$ cat src/rtl/cpu_types_pkg.sv
// Shared CPU types for the fetch stage: word type, FSM encoding, PC step.
package cpu_types_pkg;

  localparam int WORD_W = 32;

  typedef logic [WORD_W-1:0] word_t;

  typedef enum logic {
    RUN    = 1'b0,
    HALTED = 1'b1
  } fetch_state_t;

  localparam word_t PC_STEP = 32'd4;

  // Word-align an address by clearing the byte-offset bits.
  function automatic word_t align_word(input word_t addr);
    return {addr[WORD_W-1:2], 2'b00};
  endfunction

endpackage

$ cat src/rtl/fetch_unit_if.sv
// Fetch-stage bus bundle: icache request/response, decode-side instruction
// slot, redirect/halt controls and the optional perf counter outputs.
interface fetch_unit_if;
  import cpu_types_pkg::*;

  logic  ihit;
  word_t iload;
  logic  iREN;
  word_t iaddr;
  word_t instr;
  word_t npc;
  logic  instr_valid;
  logic  stall;
  logic  redirect;
  word_t redirect_pc;
  logic  halt;
  word_t fetch_cnt;
  word_t stall_cnt;

  // The fetch unit itself.
  modport master (
    input  ihit, iload, stall, redirect, redirect_pc, halt,
    output iREN, iaddr, instr, npc, instr_valid, fetch_cnt, stall_cnt
  );

  // Cache plus decode/execute environment around the fetch unit.
  modport slave (
    output ihit, iload, stall, redirect, redirect_pc, halt,
    input  iREN, iaddr, instr, npc, instr_valid, fetch_cnt, stall_cnt
  );
endinterface

$ cat src/rtl/fetch_unit_perf_ctr.sv
// Saturating 32-bit event counter; holds its value while freeze is high.
module fetch_perf_ctr
  import cpu_types_pkg::*;
(
  input  logic  CLK,
  input  logic  nRST,
  input  logic  inc,
  input  logic  freeze,
  output word_t count
);

  // Count up on inc, sticking at all-ones instead of wrapping.
  always_ff @(posedge CLK or negedge nRST) begin
    if (!nRST) begin
      count <= '0;
    end else if (inc && !freeze && (count != '1)) begin
      count <= count + 1'b1;
    end
  end

endmodule

$ cat src/rtl/fetch_unit.sv
// Instruction fetch stage: owns the PC, requests words from the icache and
// presents one registered instruction slot to decode.
// Optional build macro: FETCH_PERF_EN adds fetched/stalled cycle counters.
module fetch_unit
  import cpu_types_pkg::*;
#(
  parameter word_t PC_INIT = 32'h0000_0000,
  parameter int    ADDR_W  = 32
) (
  input  logic         CLK,
  input  logic         nRST,
  fetch_unit_if.master bus
);

  fetch_state_t      state_reg, state_next;
  logic [ADDR_W-1:0] pc_reg, pc_next;
  word_t             instr_reg, instr_next;
  word_t             npc_reg, npc_next;
  logic              valid_reg, valid_next;
  logic              slot_free;
  logic              ren;
  logic              fill;

  // Read request: only while running, with room in the slot, and when no
  // redirect/halt is about to discard whatever comes back.
  always_comb begin
    slot_free = ~valid_reg | ~bus.stall;
    ren       = (state_reg == RUN) & slot_free & ~bus.redirect & ~bus.halt;
    fill      = ren & bus.ihit;
  end

  // Next-state and datapath: halt beats redirect beats fill beats consume.
  always_comb begin
    state_next = state_reg;
    pc_next    = pc_reg;
    instr_next = instr_reg;
    npc_next   = npc_reg;
    valid_next = valid_reg;
    if (state_reg == RUN) begin
      if (bus.halt) begin
        state_next = HALTED;
        valid_next = 1'b0;
      end else if (bus.redirect) begin
        pc_next    = align_word(bus.redirect_pc);
        valid_next = 1'b0;
      end else if (fill) begin
        instr_next = bus.iload;
        npc_next   = pc_reg + PC_STEP;
        pc_next    = pc_reg + PC_STEP;
        valid_next = 1'b1;
      end else if (valid_reg && !bus.stall) begin
        valid_next = 1'b0;
      end
    end
  end

  // State and slot registers.
  always_ff @(posedge CLK or negedge nRST) begin
    if (!nRST) begin
      state_reg <= RUN;
      pc_reg    <= PC_INIT;
      instr_reg <= '0;
      npc_reg   <= '0;
      valid_reg <= 1'b0;
    end else begin
      state_reg <= state_next;
      pc_reg    <= pc_next;
      instr_reg <= instr_next;
      npc_reg   <= npc_next;
      valid_reg <= valid_next;
    end
  end

  assign bus.iREN        = ren;
  assign bus.iaddr       = pc_reg;
  assign bus.instr       = instr_reg;
  assign bus.npc         = npc_reg;
  assign bus.instr_valid = valid_reg;

`ifdef FETCH_PERF_EN
  logic halted;
  assign halted = (state_reg == HALTED);

  fetch_perf_ctr u_fetch_ctr (
    .CLK    (CLK),
    .nRST   (nRST),
    .inc    (fill),
    .freeze (halted),
    .count  (bus.fetch_cnt)
  );

  fetch_perf_ctr u_stall_ctr (
    .CLK    (CLK),
    .nRST   (nRST),
    .inc    (valid_reg & bus.stall),
    .freeze (halted),
    .count  (bus.stall_cnt)
  );
`else
  assign bus.fetch_cnt = '0;
  assign bus.stall_cnt = '0;
`endif

endmodule

$ cat src/flat_wrapper.sv
// flat-port wrapper written by rule: the top's interface ports become plain ports
module fetch_unit_flat import cpu_types_pkg::*;
#(
  parameter word_t PC_INIT = 32'h0000_0000,
  parameter int    ADDR_W  = 32
)
  (CLK, nRST, bus_ihit, bus_iload, bus_stall, bus_redirect, bus_redirect_pc, bus_halt, bus_iREN, bus_iaddr, bus_instr, bus_npc, bus_instr_valid, bus_fetch_cnt, bus_stall_cnt);
  fetch_unit_if bus_i ();
  input  logic CLK;
  input  logic nRST;
  input wire logic [$bits(bus_i.ihit)-1:0] bus_ihit;
  input wire logic [$bits(bus_i.iload)-1:0] bus_iload;
  input wire logic [$bits(bus_i.stall)-1:0] bus_stall;
  input wire logic [$bits(bus_i.redirect)-1:0] bus_redirect;
  input wire logic [$bits(bus_i.redirect_pc)-1:0] bus_redirect_pc;
  input wire logic [$bits(bus_i.halt)-1:0] bus_halt;
  output wire logic [$bits(bus_i.iREN)-1:0] bus_iREN;
  output wire logic [$bits(bus_i.iaddr)-1:0] bus_iaddr;
  output wire logic [$bits(bus_i.instr)-1:0] bus_instr;
  output wire logic [$bits(bus_i.npc)-1:0] bus_npc;
  output wire logic [$bits(bus_i.instr_valid)-1:0] bus_instr_valid;
  output wire logic [$bits(bus_i.fetch_cnt)-1:0] bus_fetch_cnt;
  output wire logic [$bits(bus_i.stall_cnt)-1:0] bus_stall_cnt;
  assign bus_i.ihit = bus_ihit;
  assign bus_i.iload = bus_iload;
  assign bus_i.stall = bus_stall;
  assign bus_i.redirect = bus_redirect;
  assign bus_i.redirect_pc = bus_redirect_pc;
  assign bus_i.halt = bus_halt;
  assign bus_iREN = bus_i.iREN;
  assign bus_iaddr = bus_i.iaddr;
  assign bus_instr = bus_i.instr;
  assign bus_npc = bus_i.npc;
  assign bus_instr_valid = bus_i.instr_valid;
  assign bus_fetch_cnt = bus_i.fetch_cnt;
  assign bus_stall_cnt = bus_i.stall_cnt;
  fetch_unit #(.PC_INIT(PC_INIT), .ADDR_W(ADDR_W)) u_core (.CLK(CLK), .nRST(nRST), .bus(bus_i));
endmodule
$ cat config.mk
export PLATFORM = asap7
export DESIGN_NAME = fetch_unit_flat
export DESIGN_NICKNAME = d
export VERILOG_FILES = /design/src/rtl/cpu_types_pkg.sv /design/src/rtl/fetch_unit_if.sv /design/src/rtl/fetch_unit_perf_ctr.sv /design/src/rtl/fetch_unit.sv /design/src/flat_wrapper.sv
export SDC_FILE = /design/constraint.sdc
export NUM_CORES = 1
export LEC_CHECK = 0
export BUFFER_PORTS_ARGS = -buffer_cell BUFx3_ASAP7_75t_R
export CAP_MARGIN = 40
export CORE_MARGIN = 1.2
export CORE_UTILIZATION = 25
export CORNER = TC
export CTS_CLUSTER_SIZE = 28
export DETAILED_ROUTE_END_ITERATION = 16
export PLACE_DENSITY = 0.52
export SETUP_SLACK_MARGIN = 40.0
export SKIP_LAST_GASP = 1
export SYNTH_ARGS = -nofsm -noshare
export SYNTH_HDL_FRONTEND = slang
export SYNTH_SLANG_ARGS = --single-unit
$ cat constraint.sdc
# times in ps, capacitances in fF
create_clock -name CLK -period 310 [get_ports CLK]
set_input_delay 31 -clock CLK [delete_from_list [all_inputs] [get_ports CLK]]
set_output_delay 31 -clock CLK [all_outputs]
set_load 5 [all_outputs]
==> qor.txt <==
Status: complete, but fails checks
Failing checks: negative setup slack
Tightest Pin Transition: 181 ps
Cell mode on critical path: OR4x1
Port bufs: 161
Pin count of the biggest net entering global routing: 38
WP buf/inv: 1
Clock Tree Buf Depth: 2
Reg clk slew, reported paths: 33 ps
Reg2reg end: u_core.bus.iaddr[28]$_DFFE_PN0P_
Die area: 407 sq um
Rows: 65
Xor-xnor portion of the synthesized cell area: 2.03%
CTS root buf: BUFx4
Worst setup SP type: flip-flop
Family with the most delay on the worst path: simple AND/OR/NAND/NOR gates
Peak VDD IR: 0.00162 V
Final Critical Period: 312 ps
CP max FO: 5
GRT Residual Overflow: 0
Tot GR Track Use: 6.80%
Core ar.: 311 sq um
Slew Limit Headroom: 43.5%
Max reg flops: 32
Total number of vias: 6718
Final GP Congestion: 0.538
RSZ-0062 raised after global routing: yes
Via/cell ratio: 6.01
Crit Path Class: reg2reg
Final WS setup: -1.70 ps
Simple-Gate Fraction of Synth Area: 18.1%
Worst Hold Slack: 3.71 ps
Final setup skew: 5.26 ps
Core Util, Final: 35.8%
CP max stage cell: DFFASRHQNx1
Cell variety after synth: 29
Synthesized area: 79.0 sq um
CTS Sinks: 94
Total CTS buffers: 9
Syn avg cell area: 0.129 sq um
Final wirelength: 2340 um
Chip Width: 20.2 um
Async S/R FF share, synth: 100%
Final hold vios: 0
M3 wire len: 1070 um
Initial DRC Count: 183
Setup tns final: -1.70 ps
Final layout net count: 1053
Drt pass-1 iters: 4
Dpl cells: 1012
HP Start: bus_iload[9]
Avg WL per Cell: 2.09 um
Hold endpoint: u_core.bus.instr[9]$_DFFE_PN0P_
Leakage: 0.106 uW
Reg-to-Reg Start: u_core.bus.iaddr[5]$_DFFE_PN0P_
Cells along the critical path: OR5x1, BUFx3, OR4x1, OR4x1, AOI21x1, AO221x1
Starting Density: 25.4%
HPWL after DPL: 1760 um
Area grow syn2layout: 40.8%
Max frequency: 3.21 GHz
Maxcap violations: 0
Adder-Cell Fraction of Synth Area: 0%
N_diodes: 0
Min-delay worst type: in2reg
Gate count of the mapped netlist: 612
Sequential-to-total area share from yosys stat: 45.1%
#FFs+latches synth: 94
Ports: 232
R2R Setup Slk: -2 ps
Final setup fails: 1
Share of layout cells above drive strength 1: 41.1%
M2 WL: 936 um
Primary FF master, synth: DFFASRHQNx1
Final Max Slew Viols: 0
H-tree Lvls: 3
CTS tree: built
WL M4: 204 um
CP arrival: 363 ps
Worst skew pair latency: 69 ps
DRC viols: 0
CP required: 362 ps
CP endpoint kind: flip-flop
Fillcell total: 1614
Vias in the first global route: 6278
Largest family of logic cells by synthesized area: compound AO/OA/AOI/OAI gates
Worst Reg-to-Reg Cells: 6
Hold depth: 4
Die height: 20.2 um
Pwr dens: 4670 nW/um^2
Final cell count without fillers: 1118
YS warnings: 1
ANT nets after route: 0
Slowest stage delay, CP: 65 ps
First-pass GRT wire length: 3470 um
Post-synthesis compound-gate area fraction: 19.6%
Final period util: 101%
-- through the flow --
stage	power, uW	instance area [sq um]	worst slack [ps]
after global routing	541	111	-6.00
after CTS	522	109	-1.38
after floorplan	278	86.5	-27.0
final	519	111	-1.70
after detailed placement	293	102	1.32
after global placement	293	102	2.97
-- placed cells by master (no fill, tap or decap), types with 18 or more instances in the layout --
master / instances
OR3x1: 18
OR4x1: 19
INVx1: 101
AND2x2: 24
AO21x1: 69
AND3x1: 47
TIEHIx1: 94
OA21x2: 19
DFFASRHQNx1: 94
BUFx2: 76
TIELOx1: 68
BUFx3: 211
-- final cells by class --
class	count	area [sq um]	area share (%)
Timing Repair Buffer	302	26.3	23.6
Tap cell	130	3.79	3.41
Tie cell	162	7.09	6.37
Inverter	101	4.42	3.97
Multi-Input combinational cell	313	32.2	28.9
Sequential cell	94	35.6	32.0
Clock buffer	11	1.20	1.07
Clock inverter	5	0.700	0.629
-- synth_stat cells (all sizes together), types with 10 or more instances --
| cell type | n | area share, % |
|---|---|---|
| OR2 | 10 | 1.1 |
| OR4 | 19 | 2.5 |
| OA211 | 12 | 1.8 |
| AO21 | 69 | 7.6 |
| XNOR2 | 10 | 2.0 |
| NAND2 | 11 | 1.2 |
| INV | 101 | 5.6 |
| OAI21 | 11 | 1.6 |
| OA21 | 19 | 2.5 |
| BUF | 102 | 9.5 |
| OR3 | 20 | 2.2 |
| AND2 | 27 | 3.0 |
| AO22 | 13 | 2.2 |
| AND3 | 48 | 5.3 |
| NOR2 | 13 | 1.4 |
| DFFASRHQN | 94 | 45 |
-- worst max path at each step --
stage | end | start | depth (start not counted)
4_1_cts | u_core.bus.iaddr[28]$_DFFE_PN0P_ | u_core.bus.iaddr[6]$_DFFE_PN0P_ | 6
6_report | u_core.bus.iaddr[28]$_DFFE_PN0P_ | u_core.bus.iaddr[5]$_DFFE_PN0P_ | 6
2_1_floorplan | u_core.bus.iaddr[31]$_DFFE_PN0P_ | u_core.bus.iaddr[8]$_DFFE_PN0P_ | 7
3_3_place_gp | u_core.bus.npc[31]$_DFFE_PN0P_ | u_core.bus.iaddr[5]$_DFFE_PN0P_ | 5
5_1_grt | u_core.bus.iaddr[28]$_DFFE_PN0P_ | u_core.bus.iaddr[5]$_DFFE_PN0P_ | 6
3_5_place_dp | u_core.bus.iaddr[28]$_DFFE_PN0P_ | u_core.bus.iaddr[6]$_DFFE_PN0P_ | 6
-- kinds of logic (layout without fill, tap and decap cells) --
kind of cell,after synthesis,count (layout)
xor gates and xnor gates,10,10
DFF,94,94
other,2,162
buffers and inverters,203,419
and+or+nand+nor,156,156
AOI/OAI and AO/OA,147,147
-- worst register-to-register path: stages, from the launching register on --
cell and delay [ps]:
DFFASRHQNx1 65, OR5x1 60, BUFx3 30, OR4x1 52, OR4x1 47, AOI21x1 16, AO221x1 26
-- per-layer routing --
layer / up-vias / part of all wire (%) / GRT usage (%)
M4: 132 / 8.7 / 2.60
M2: 3655 / 40 / 15.4
M5: 0 / 5.6 / 2.61
M3: 398 / 46 / 12.8
M1: 2533 / - / -
M6: 0 / 0 / 0
M7: - / 0 / 0
-- what timing repair did --
| item | in CTS | in global routing |
|---|---|---|
| hold buffers | 63 | 12 |
| setup endpoints to repair | 74 | 52 |
| setup buffers | 10 | 4 |
| hold endpoints to repair | 92 | 12 |
| gates cloned | 0 | 1 |
| pin swaps | 30 | 13 |
| gates resized for setup | 11 | 14 |
-- where the power goes --
group          switching [uW]  leakage, uW  internal (uW)
registers                   0       0.0141            207
clock network             137      0.00205           78.9
logic                    62.2       0.0903           33.7
total                     199        0.106            320
(Power assumes the default switching activity.)
